File: src/rtl/fir_pkg.sv
// Shared definitions for the time-multiplexed FIR: width helpers and FSM encoding.
package fir_pkg;

  // Ceiling log2, used for tap-index widths and accumulator growth.
  function automatic int unsigned clog2(input int unsigned n);
    int unsigned r;
    r = 0;
    for (int i = 0; i < 32; i++) begin
      if ((64'd1 << i) < 64'(n)) r = 32'(i + 1);
    end
    return r;
  endfunction

  // Full-precision accumulator width: product width plus growth over all taps.
  function automatic int unsigned acc_width(input int unsigned dw,
                                            input int unsigned cw,
                                            input int unsigned nt);
    return dw + cw + clog2(nt);
  endfunction

  typedef enum logic [1:0] {
    IDLE = 2'd0,
    MAC  = 2'd1,
    OUT  = 2'd2
  } state_t;

endpackage

File: src/rtl/fir_round_sat.sv
// Combinational round-half-up, arithmetic shift and saturation of a wide accumulator.
module fir_round_sat #(
  parameter int unsigned ACC_WIDTH  = 18,
  parameter int unsigned DATA_WIDTH = 8,
  parameter int unsigned OUT_SHIFT  = 0
) (
  input  logic signed [ACC_WIDTH-1:0]  acc,
  output logic signed [DATA_WIDTH-1:0] res_c,
  output logic                         sat_c
);

  // One guard bit so the rounding increment can never wrap.
  localparam int unsigned EXT = ACC_WIDTH + 1;
  localparam logic signed [EXT-1:0] MAX_V =
    {{(EXT - DATA_WIDTH + 1){1'b0}}, {(DATA_WIDTH - 1){1'b1}}};
  localparam logic signed [EXT-1:0] MIN_V =
    {{(EXT - DATA_WIDTH + 1){1'b1}}, {(DATA_WIDTH - 1){1'b0}}};

  logic signed [EXT-1:0] ext;
  logic signed [EXT-1:0] rnd;

  assign ext = {acc[ACC_WIDTH-1], acc};

  // Add half an LSB of the output grid before shifting.
  if (OUT_SHIFT > 0) begin : g_round
    localparam logic signed [EXT-1:0] HALF = EXT'(1) << (OUT_SHIFT - 1);
    logic signed [EXT-1:0] sum;
    assign sum = ext + HALF;
    assign rnd = sum >>> OUT_SHIFT;
  end else begin : g_pass
    assign rnd = ext;
  end

  // Clamp to the signed output range and flag clipping.
  always_comb begin
    res_c = rnd[DATA_WIDTH-1:0];
    sat_c = 1'b0;
    if (rnd > MAX_V) begin
      res_c = MAX_V[DATA_WIDTH-1:0];
      sat_c = 1'b1;
    end else if (rnd < MIN_V) begin
      res_c = MIN_V[DATA_WIDTH-1:0];
      sat_c = 1'b1;
    end
  end

endmodule

File: src/rtl/fir_mac.sv
// Single-multiplier FIR: one sample in, NUM_TAPS MAC cycles, one rounded output.
module fir_mac
  import fir_pkg::*;
#(
  parameter int unsigned DATA_WIDTH  = 8,
  parameter int unsigned COEFF_WIDTH = 8,
  parameter int unsigned NUM_TAPS    = 4,
  parameter int unsigned OUT_SHIFT   = 0
) (
  input  logic                          clk,
  input  logic                          rst_n,
  input  logic                          in_valid,
  output logic                          in_ready,
  input  logic signed [DATA_WIDTH-1:0]  in_data,
  input  logic                          coeff_we,
  input  logic [clog2(NUM_TAPS)-1:0]    coeff_addr,
  input  logic signed [COEFF_WIDTH-1:0] coeff_data,
  output logic                          out_valid,
  output logic signed [DATA_WIDTH-1:0]  out_data,
  output logic                          out_sat
);

  localparam int unsigned AW        = clog2(NUM_TAPS);
  localparam int unsigned PW        = DATA_WIDTH + COEFF_WIDTH;
  localparam int unsigned ACC_WIDTH = acc_width(DATA_WIDTH, COEFF_WIDTH, NUM_TAPS);
  localparam logic [AW-1:0] LAST    = AW'(NUM_TAPS - 1);

  state_t state_q, state_d;

  logic signed [DATA_WIDTH-1:0]  smp_q   [NUM_TAPS];
  logic signed [COEFF_WIDTH-1:0] coeff_q [NUM_TAPS];

  logic [AW-1:0]               wr_q, wr_d;
  logic [AW-1:0]               rd_q, rd_d;
  logic [AW-1:0]               k_q, k_d;
  logic signed [ACC_WIDTH-1:0] acc_q, acc_d;
  logic                        smp_we;

  logic                        in_ready_q, in_ready_d;
  logic                        out_valid_q, out_valid_d;
  logic signed [DATA_WIDTH-1:0] out_data_q, out_data_d;
  logic                        out_sat_q, out_sat_d;

  logic signed [PW-1:0]         prod;
  logic signed [DATA_WIDTH-1:0] res_c;
  logic                         sat_c;

  // Single shared multiplier: sample walks back from newest, tap index walks up.
  assign prod = smp_q[rd_q] * coeff_q[k_q];

  fir_round_sat #(
    .ACC_WIDTH (ACC_WIDTH),
    .DATA_WIDTH(DATA_WIDTH),
    .OUT_SHIFT (OUT_SHIFT)
  ) u_round_sat (
    .acc  (acc_q),
    .res_c(res_c),
    .sat_c(sat_c)
  );

  // State, datapath and output registers.
  always_ff @(posedge clk) begin
    if (!rst_n) begin
      state_q     <= IDLE;
      wr_q        <= '0;
      rd_q        <= '0;
      k_q         <= '0;
      acc_q       <= '0;
      in_ready_q  <= 1'b0;
      out_valid_q <= 1'b0;
      out_data_q  <= '0;
      out_sat_q   <= 1'b0;
      for (int i = 0; i < NUM_TAPS; i++) begin
        smp_q[i]   <= '0;
        coeff_q[i] <= '0;
      end
    end else begin
      state_q     <= state_d;
      wr_q        <= wr_d;
      rd_q        <= rd_d;
      k_q         <= k_d;
      acc_q       <= acc_d;
      in_ready_q  <= in_ready_d;
      out_valid_q <= out_valid_d;
      out_data_q  <= out_data_d;
      out_sat_q   <= out_sat_d;
      if (smp_we) smp_q[wr_q] <= in_data;
      if (coeff_we) coeff_q[coeff_addr] <= coeff_data;
    end
  end

  // Next-state and next-output logic.
  always_comb begin
    state_d     = state_q;
    wr_d        = wr_q;
    rd_d        = rd_q;
    k_d         = k_q;
    acc_d       = acc_q;
    smp_we      = 1'b0;
    in_ready_d  = in_ready_q;
    out_valid_d = 1'b0;
    out_data_d  = out_data_q;
    out_sat_d   = out_sat_q;

    unique case (state_q)
      IDLE: begin
        in_ready_d = 1'b1;
        if (in_valid && in_ready_q) begin
          smp_we     = 1'b1;
          wr_d       = (wr_q == LAST) ? '0 : wr_q + AW'(1);
          rd_d       = wr_q;
          acc_d      = '0;
          k_d        = '0;
          in_ready_d = 1'b0;
          state_d    = MAC;
        end
      end
      MAC: begin
        in_ready_d = 1'b0;
        acc_d      = acc_q + ACC_WIDTH'(prod);
        rd_d       = (rd_q == '0) ? LAST : rd_q - AW'(1);
        if (k_q == LAST) begin
          k_d     = '0;
          state_d = OUT;
        end else begin
          k_d = k_q + AW'(1);
        end
      end
      OUT: begin
        in_ready_d  = 1'b1;
        out_valid_d = 1'b1;
        out_data_d  = res_c;
        out_sat_d   = sat_c;
        state_d     = IDLE;
      end
      default: begin
        state_d    = IDLE;
        in_ready_d = 1'b0;
      end
    endcase
  end

  assign in_ready  = in_ready_q;
  assign out_valid = out_valid_q;
  assign out_data  = out_data_q;
  assign out_sat   = out_sat_q;

endmodule

File: config.mk
export PLATFORM = ihp-sg13g2
export DESIGN_NAME = fir_mac
export DESIGN_NICKNAME = d
export VERILOG_FILES = /design/src/rtl/fir_pkg.sv /design/src/rtl/fir_round_sat.sv /design/src/rtl/fir_mac.sv
export SDC_FILE = /design/constraint.sdc
export NUM_CORES = 1
export LEC_CHECK = 0
export BUFFER_PORTS_ARGS = -buffer_cell sg13g2_buf_2
export CORE_MARGIN = 18
export CORE_UTILIZATION = 69
export DETAILED_ROUTE_END_ITERATION = 10
export PLACE_DENSITY = 0.95
export SLEW_MARGIN = 20
export SYNTH_ARGS = -nofsm -noshare
export SYNTH_HDL_FRONTEND = slang
export SYNTH_SLANG_ARGS = --single-unit
export TNS_END_PERCENT = 10
File: constraint.sdc
create_clock -name clk -period 6 [get_ports clk]
set_clock_uncertainty 0.15 [all_clocks]
set_input_delay 0.6 -clock clk [delete_from_list [all_inputs] [get_ports clk]]
set_output_delay 0.6 -clock clk [all_outputs]
set_load 0.05 [all_outputs]
# Yosys cells after proc, flatten, opt, wreduce, memory -nomap -nowiden
# Memories as Yosys holds them, arrays and structs flattened. A register that Yosys moved wholly into a read port is not among the register bits.
# Cells that the tools add are included.
dict set report word_totals {
  register_bits 37
  mem_bits_rw 64
  inputBits 22
  output_inout_bits 11
  n_memories 2
}
# memory words word_bits rd rd_ports_with_merged_regs wr line_no
set mem_list {}
lappend mem_list {coeff_q 4 8 1 1 4 fir_mac.sv:31} ;# logic signed [COEFF_WIDTH-1:0] coeff_q [NUM_TAPS];
lappend mem_list {smp_q 4 8 1 1 4 fir_mac.sv:30} ;# logic signed [DATA_WIDTH-1:0] smp_q [NUM_TAPS];
dict set report op_classes {
  add_sub_neg 4
  mul 1
  order_cmp 2
  eq_ne 6
  mux 38
  n_reduce_logical 9
}
# operator count
set op_table {}
lappend op_table {{$pmux 18 s2} 1}
lappend op_table {{$mux 8} 4}
lappend op_table {{$mux 2} 13}
lappend op_table {{$add 18x16->18} 1}
lappend op_table {{$gt 18x8->1 const B} 1}
lappend op_table {{$lt 18x8->1 const B} 1}
lappend op_table {{$mux 18} 1}
lappend op_table {{$mul 8x8->16} 1}
lappend op_table {{$reduce_or 8->1} 2}
lappend op_table {{$mux 1} 15}
lappend op_table {{$pmux 2 s2} 3}
lappend op_table {{$eq 2x2->1 const B} 3}
lappend op_table {{$reduce_and 2->1} 3}
lappend op_table {{$add 2x1->2 const B} 2}
lappend op_table {{$logic_not 2->1} 2}
lappend op_table {{$ne 2x2->1 const B} 2}
lappend op_table {{$eq 2x1->1 const B} 1}
lappend op_table {{$pmux 1 s2} 1}
lappend op_table {{$reduce_bool 2->1} 1}
lappend op_table {{$sub 2x1->2 const B} 1}
lappend op_table {{$logic_and 1x1->1} 1}

# Longest topological paths before layout
# Gate-level depths: netlist of the first run.
dict set report depth {
  word_depth 8
  depth_mapped 24
  ltp_nobuf 18
}

# Modules after synthesis
# A second synthesis of the first run with hierarchy kept.
dict set report unflattened {
  cells_unflattened 1258
  area_unflattened_um2 16684.0
}
# module n_inst cells_each area_each_um2 seq_area_each_um2
set modules_own_cells {}
lappend modules_own_cells {fir_mac 1 1224 16346.8 5143.8}
lappend modules_own_cells {fir_round_sat 1 34 337.2 0.0}

# Least setup slack after synthesis of the first run
# No wires, ideal clock.
dict set report synth_path {
  kind {flip-flop to flip-flop}
  startpoint {register (tool-made name)}
  endpoint {register acc_q[14]}
  setup_ps 119
  t_arrival_ps 2971
  setup_slack_ps 2760
  path_stages_with_launch 21
  period_less_slack_ps 3240
  path_cell_list {dfrbpq_1 -> buf_16 -> mux4_1 -> buf_2 -> nand2_1 -> xnor2_1 -> xnor2_1 -> xnor2_1 -> xnor2_1 -> o21ai_1 -> a221oi_1 -> nand2_2 -> or3_1 -> a221oi_1 -> o21ai_1 -> a21oi_2 -> nor3_1 -> o21ai_1 -> mux2_1 -> or4_1 -> nand3_1}
}
# item line_no
set synth_rtl {}
lappend synth_rtl {{to (signal assigned)} fir_mac.sv:68} ;# acc_q <= '0;
lappend synth_rtl {{to (signal assigned)} fir_mac.sv:82} ;# acc_q <= acc_d;
lappend synth_rtl {{to (decl)} fir_mac.sv:36} ;# logic signed [ACC_WIDTH-1:0] acc_q, acc_d;

==> results of run 1 <==
metal layers:
metal	vias to the layer above	global-route usage	share of wire
Metal1	4800	-	-
Metal2	4548	0.370	0.53
Metal3	667	0.164	0.36
Metal4	4	0.0166	0.11
Metal5	-	0	0.0010
cell families (layout without fill, tap and decap cells):
family / after synthesis / count (layout) / share of synthesized area
muxes: 41 / 41 / 0.0621
xor gates and xnor gates: 156 / 156 / 0.130
AOI/OAI and AO/OA: 320 / 320 / 0.180
and+or+nand+nor: 552 / 552 / 0.264
DFF: 105 / 105 / 0.295
other: 1 / 105 / 0.000416
buffers and inverters: 157 / 199 / 0.0685
cells in the final DEF (no fill, tap or decap), types with 3 or more instances in the layout:
cell type	instances
xor2_1	38
dfrbpq_1	105
inv_1	59
buf_16	16
nor4_1	10
or4_1	3
buf_1	91
xnor2_1	118
a21o_1	22
nor3_1	32
a21oi_1	84
o21ai_1	167
and3_1	8
nand2b_1	34
nand3b_1	8
nor2b_1	14
and4_1	5
a22oi_1	26
nand2_1	237
and2_1	31
nor2_1	92
or3_1	9
mux2_1	24
buf_2	32
tiehi	105
or2_1	13
nand4_1	18
a221oi_1	19
mux4_1	17
nand3_1	34
critical path, stage by stage (launching register included):
cell and delay, ns:
dfrbpq_1 0.27, buf_1 0.30, mux4_1 0.34, buf_1 0.14
nand2_2 0.11, o21ai_1 0.30, xor2_1 0.23, xnor2_1 0.24
xnor2_1 0.24, o21ai_1 0.12, a221oi_1 0.26, nand2_2 0.10
or3_1 0.18, a221oi_1 0.19, o21ai_1 0.16, a21oi_2 0.14
nor3_1 0.07, o21ai_1 0.16, mux2_1 0.22, or4_1 0.18
nand3_1 0.06
Yosys cell counts (all sizes together):
cell,count
nand2,239
xnor2,118
inv,52
mux4,17
nor4,11
a21o,22
xor2,38
and3,9
or4,3
or2,13
and2,31
buf,105
a221oi,19
nor2,92
a22oi,26
dfrbpq,105
nand2b,34
tiehi,1
nor2b,14
nand4,18
or3,9
a21oi,86
nand3,34
o21ai,167
mux2,24
nor3,32
and4,5
nand3b,8
registers in the layout, indices dropped and copies added (netlist names), named ones only:
signal / count
out_sat: 1
state_q: 2
acc_q: 18
coeff_q: 32
rd_q: 2
in_ready: 1
wr_q: 2
out_valid: 1
out_data: 8
smp_q: 32
k_q: 2
area by class of cell:
cell class	instances	area (µm²)
Sequential cell	105	5140
Inverter	52	283
Clock buffer	17	749
Fill cell	995	5510
Tie cell	105	762
Timing Repair Buffer	123	951
Clock inverter	7	38.1
Multi-Input combinational cell	1069	11100
final timing paths:
path                                     to  slack (ns)
worst max-delay path              acc_q[14]        1.69
worst min-delay path            out_data[2]        0.14
worst max register to register    acc_q[14]        1.69
worst min register to register  out_data[2]        0.14
power breakdown:
part | total (mW) | internal, mW | switching, mW
Clock | 0.606 | 0.403 | 0.203
Combinational | 0.203 | 0.0807 | 0.122
Sequential | 0.984 | 0.971 | 0.0128
Total | 1.79 | 1.45 | 0.338
==> results list, run 1 <==
- Result of the run: finished with violations
- Violated checks: fanout limit
- Number of antenna diodes: 0
- Setup repair after global routing left no endpoint under its margin.
- The number of global-route vias before repair came to 9224.
- Setup slack closes at 1.69 ns.
* Instance count after placement with tap cells included: 1454
- Post-synthesis sequential area ratio: 0.295
- Across the VDD grid, the largest voltage drop is roughly 0.0035 V.
- Overflow left after global routing: 0
- Final Non-Filler Cells: between 1000 and 1500
- STA classifies the critical path startpoint as a flip-flop.
- Period Utilization, post-route: 0.718
- First-pass GRT wire length: 59900 µm
- Final Hold Slack: 0.144 ns
- The worst path needs 4.31 ns of the cycle, external delays included.
- Leakage Power: 463 nW
- Final Slew Violations: 0
- After clock tree synthesis, the repair step resized 0 gates.
- Highest net fanout along the worst path: 7
- Counting every instance in the synthesized netlist gives around 1300.
* Number of antenna-violating nets in the routed design: 0
- Routed wl Metal3: roughly 14000 µm
- For this configuration, the core starts out at a cell density of 0.711.
- Per-cell routed wire length: between 20 and 30 µm
- At the worst endpoint, the required time is 6.03 ns.
- In this run, post-CTS hold repair placed 0 buffers.
- The floorplan has 41 rows.
- Timing would allow up to 232 MHz.
- Synthesis inferred 105 register bits.
- Final-layout setup total negative slack: 0 ns
- At the worst endpoint, the arrival time is 4.34 ns.
- Max Buffers Root-to-Sink: 2
- Number of remaining DRC errors: 0
- In the detailed route, the total length drawn on Metal4 is 4110 µm.
- Counting the buffers created by CTS gives 17.
- Path category of the worst min-delay check: reg2reg
* Share of post-route cells with drive strength above 1: 0.0372
- The detailed router put a total of ~20000 µm of wire on Metal2.
* Distinct cells, synth: 36
- The number of cells on the worst reg-to-reg path is 20.
- Clock tree synthesis found a total of 105 sinks.
* Area growth from synthesis to final layout: 9.05%
* Via count normalized by instance count: 6.78
- After synthesis, the mean cell area works out to 13.1 µm².
- Number of synthesis warnings: 1
- Area inside the core boundary: 0.0245 mm²
* Antenna violations before repair: 0
- Total length of routed wires: 37600 µm
* Drt first pass iters: 5
- Largest area contributor in the synthesized netlist: dfrbpq_1
* Total Die Area: approximately 0.038 mm²
- Setup violations remaining at the end of the flow were counted as 0.
- Tapcells: 0
* Clock H-tree levels: 4
- Of the post-synthesis cell area, the dominant cell type holds 0.295.
* Maximum number of pins on one net before global-route repair: 17
* I/O pins: 33
- In this run the vertical extent of the chip is 195 µm.
* Category of the most critical setup path: reg2reg
* Mapped Area: roughly 0.017 mm²
* Post-route total power: 1.79 mW
- Min-Delay Path Depth: 2
- In this run the horizontal extent of the chip is roughly 200 µm.
- Timing analysis after detailed placement gives a worst setup slack of 1.81 ns.
* Type of destination of the critical path: flip-flop
- Layout Nets: 1495
- The root buffer cell chosen for the clock tree is buf_8.
* Number of hold violations in the final report: 0
* Clock-pin slew on the worst setup and hold paths: 0.03 ns
- Final Cell Area: 0.0190 mm²
* Placement-stage cell area: 0.0182 mm²
* Quantity of I/O buffers inserted on ports: 32
- Clock tree from TritonCTS: built
- In the global route stage, overall resource usage came out at 0.131.
* Power per cell area: 94.2 mW/mm²
- Summing over every cut layer, the via total after detailed routing is approximately 10000.
* Critical hold path startpoint: out_data[2]
* Clock latency reported for the late side of the worst-skew pair: 0.30 ns
- Worst slew slack as a fraction of its limit: 0.794
- Routability-driven placement finished with a final weighted congestion of 0.481.
- The number of max-fanout violations in the final report was 1.
* Detailed Route Iter0 Violations: 946
* Slew @ Worst Pin: 0.517 ns
* DP Wirelength: 27300 µm
* Synth top area cells: dfrbpq_1 (29%), nand2_1 (9.9%), xnor2_1 (9.8%)
- Count of max-cap constraint violations: 0
- For this run, the share of the core covered by cells in the final layout is 0.775.
- After clock tree synthesis, the setup repair step added 0 buffers.
Note: power is estimated with default switching activity, not from simulation.
==> run 2: changes to the inputs <==
CORE_UTILIZATION = 64   (was 69)
PLACE_DENSITY = 0.93   (was 0.95)
clock period = 4.37 ns   (was 6 ns; I/O delays follow)
==> run 2 against run 1 <==
The run still ends with fanout limit unresolved. Sequential share of layout area fell by 0.065 points. Critical path depth fell by 1. Critical path type unchanged. Non-clock buffer count rose by 6. Largest power group unchanged. Utilization fell by 6.2 points. Clock power rose by 38%. Global-route usage fell by 1.3 points. First-iteration DRC count fell by 18%. Cell area rose by 0.28%. Die area rose by 6.3%.
==> results list, run 2 (same netlist as run 1, synthesis figures left out) <==
- Count of max-cap constraint violations: 0 (unchanged)
- The minimum setup slack among reg-to-reg paths is 0.30 ns (-1.39 ns).
- Site row count: 43 (+4.9%)
- Time the worst path needs with I/O delays and setup: 4.07 ns (-0.244 ns)
* Min-Delay Path Depth: 2 (unchanged)
- Post-CTS Repair Setup Buffers: 0 (unchanged)
* Worst Path Arrival: 4.09 ns (-0.25 ns)
- Overall Global Routing Usage: 0.118 (-0.0134)
* Share of post-route cells with drive strength above 1: 0.0404 (+0.00322)
- The number of nets in the final layout was 1501 (+0.40%).
* Number of antenna-violating nets in the routed design: 0 (unchanged)
* Area growth from synthesis to final layout: 9.36%
* Startpoint Class: flip-flop
- The vertical die dimension is 201 µm (+3.1%).
- Hold EP: coeff_q[0][7]
- The starting density of the core was 0.652 (-0.0588).
- The largest net degree at the start of global routing came to 17 (unchanged).
- Leakage Power: 586 nW (+26%)
- The number of antenna violations at the first check in global routing is 0 (unchanged).
- Via count normalized by instance count: 6.61 (-2.5%)
- The die area came to 0.0405 mm² (+6.3%).
- In this design, the critical path's most frequently occurring cell is o21ai_1.
- Clock latency reported for the late side of the worst-skew pair: 0.30 ns (about the same)
- VDD IR max: 0.00925 V (+170%)
- The maximum clock frequency is 246 MHz (+6.0%).
- The biggest fanout along the worst timing path is 7 (unchanged).
* Pins over their fanout limit: 1 (unchanged)
- Quantity of I/O buffers inserted on ports: 32 (unchanged)
- Violated checks: fanout limit
* Result of the run: finished with violations
- Worst slew slack as a fraction of its limit: 0.802 (+0.00757)
- The final worst-path cycle share was 0.931 (+0.212).
- The number of gates given a new drive strength after cts is 0 (unchanged).
- The final cell utilization of the core was 0.713 (-0.0621).
- Total via count after detailed routing: 9810 (-2.1%)
- In this run the most critical hold path is launched from coeff_q[0][7].
- The area of the core came to 0.0268 mm² (+9.0%).
- Root buffer cell: buf_8
- Horizontal extent of the die: 201 µm (+3.1%)
- Clock-pin slew on the worst setup and hold paths: 0.03 ns (about the same)
* Final Slew Violations: 0 (unchanged)
- The placement-stage cell area is 0.0183 mm² (+0.28%).
- The endpoint identified for the worst register-to-register timing path is acc_q[14].
* Slowest cell on crit path: dfrbpq_1
- Detailed Route Iter0 Violations: 777 (-18%)
* Largest regs: coeff_q x32, smp_q x32, acc_q x18
- Number of antenna diodes: 0 (unchanged)
- The final routed DRC violation total was 0 (unchanged).
- The number of hold-slack violations in the final timing report came to 0 (unchanged).
- Setup repair after global routing left no endpoint under its margin.
* Vias in the first global route: 9105 (-1.3%)
- DP Wirelength: 26400 µm (-3.3%)
* Max Buffers Root-to-Sink: 2 (unchanged)
* Clock tree from TritonCTS: built
- The worst hold path belongs to the class reg2reg.
- Final Hold Slack: 0.152 ns (+0.00795 ns)
- The area of all placed cells without fillers came to 0.0191 mm² (+0.28%).
* Critical Path Max Stage Delay: 0.37 ns (+0.03 ns)
- Number of hold-repair buffers added at the cts stage: 0 (unchanged)
* Final estimated routing congestion in global placement: 0.505 (+5.0%)
* Type of destination of the critical path: flip-flop
* Drt first pass iters: 5 (unchanged)
- Number of buffers inserted during clock tree synthesis: 17 (unchanged)
- Cells traversed along the worst timing path: buf_1 > mux4_1 > nand2_2 > o21ai_1 > xor2_1 > xnor2_1 > xnor2_1 > o21ai_1 > a221oi_1 > nand2_2 > or3_1 > a221oi_1 > o21ai_1 > a21oi_2 > nor3_1 > o21ai_1 > mux2_1 > o21ai_1 > nand3_1
- Overflow left after global routing: 0 (unchanged)
- The total I/O pin count was 33 (unchanged).
- Length in cells of the worst reg-to-reg path: 19 (-5.0%)
* Worst Path Buf+Inv: 1 (-1)
* Commonest non-fill, non-tap cells in the layout: nand2_1 (237), o21ai_1 (167), xnor2_1 (118)
- The clock sink count was 105 (unchanged).
- Per-cell routed wire length: 23.8 µm (-6.3%)
* Clock H-tree levels: 4 (unchanged)
- Power per cell area: 129 mW/mm² (+37%)
- The data required time of the critical path was 4.39 ns (-1.64 ns).
* Tapcells: 0 (unchanged)
* Category of the most critical setup path: reg2reg
- Final-layout setup total negative slack: 0 ns (unchanged)
* Setup violations, final: 0 (unchanged)
- Top Family by Delay on Critical Path: compound AO/OA/AOI/OAI gates
* First-pass GRT wire length: 57000 µm (-4.8%)
- Total length of routed wires: 35400 µm (-5.9%)
- The library cell used most frequently in the layout, excluding fill and tap cells, is nand2_1.
* Slew @ Worst Pin: 0.498 ns (-0.0190 ns)
run 2: changes by cell type in the layout (fill, tap and decap cells not counted):
| cell | delta |
|---|---|
| dfrbpq_2 | +1 |
| dfrbpq_1 | -1 |
| buf_2 | +4 |
| buf_1 | +2 |
run 2: worst max-delay path by stage:
stage,from,to,slack [ns],cells past startpoint
detailed placement,flip-flop,acc_q[14],0.33,18
CTS,flip-flop,acc_q[14],0.27,18
global route,flip-flop,acc_q[14],0.03,19
finish,flip-flop,acc_q[14],0.30,19
global placement,flip-flop,acc_q[17],0.50,19
floorplan,flip-flop,acc_q[14],1.13,20
run 2: layout make-up:
type                       count  area (µm²)
clock buffer                  17         749
clock inverter                 7        38.1
fill                        1232        7670
inverter                      52         283
multi-input combinational   1069       11100
sequential                   105        5150
tie                          105         762
timing repair buffer         129        1000
run 2: where the power goes:
group	total (mW)	internal, mW	switching, mW
combinational	0.274	0.112	0.162
sequential	1.35	1.33	0.0184
clock	0.836	0.553	0.283
run 2: metal layers:
layer | track usage | routed length [µm]
Metal4 | 0.0118 | 3650
Metal3 | 0.152 | 12900
Metal2 | 0.326 | 18800
Metal5 | 0 | 27
run 2: tightest hold or removal path, cell delays in order (launching register included):
cell and delay [ns]:
dfrbpq_1 0.17, nand2_1 0.04, o21ai_1 0.05
run 2: through the flow:
step	std cells	power, mW	worst slack (ns)
6_report	1484	2.46	0.303
5_1_grt	1484	2.53	0.0260
4_1_cts	1484	2.46	0.275
3_5_place_dp	1460	1.63	0.331
3_3_place_gp	1460	1.62	0.502
2_1_floorplan	1436	1.57	1.13
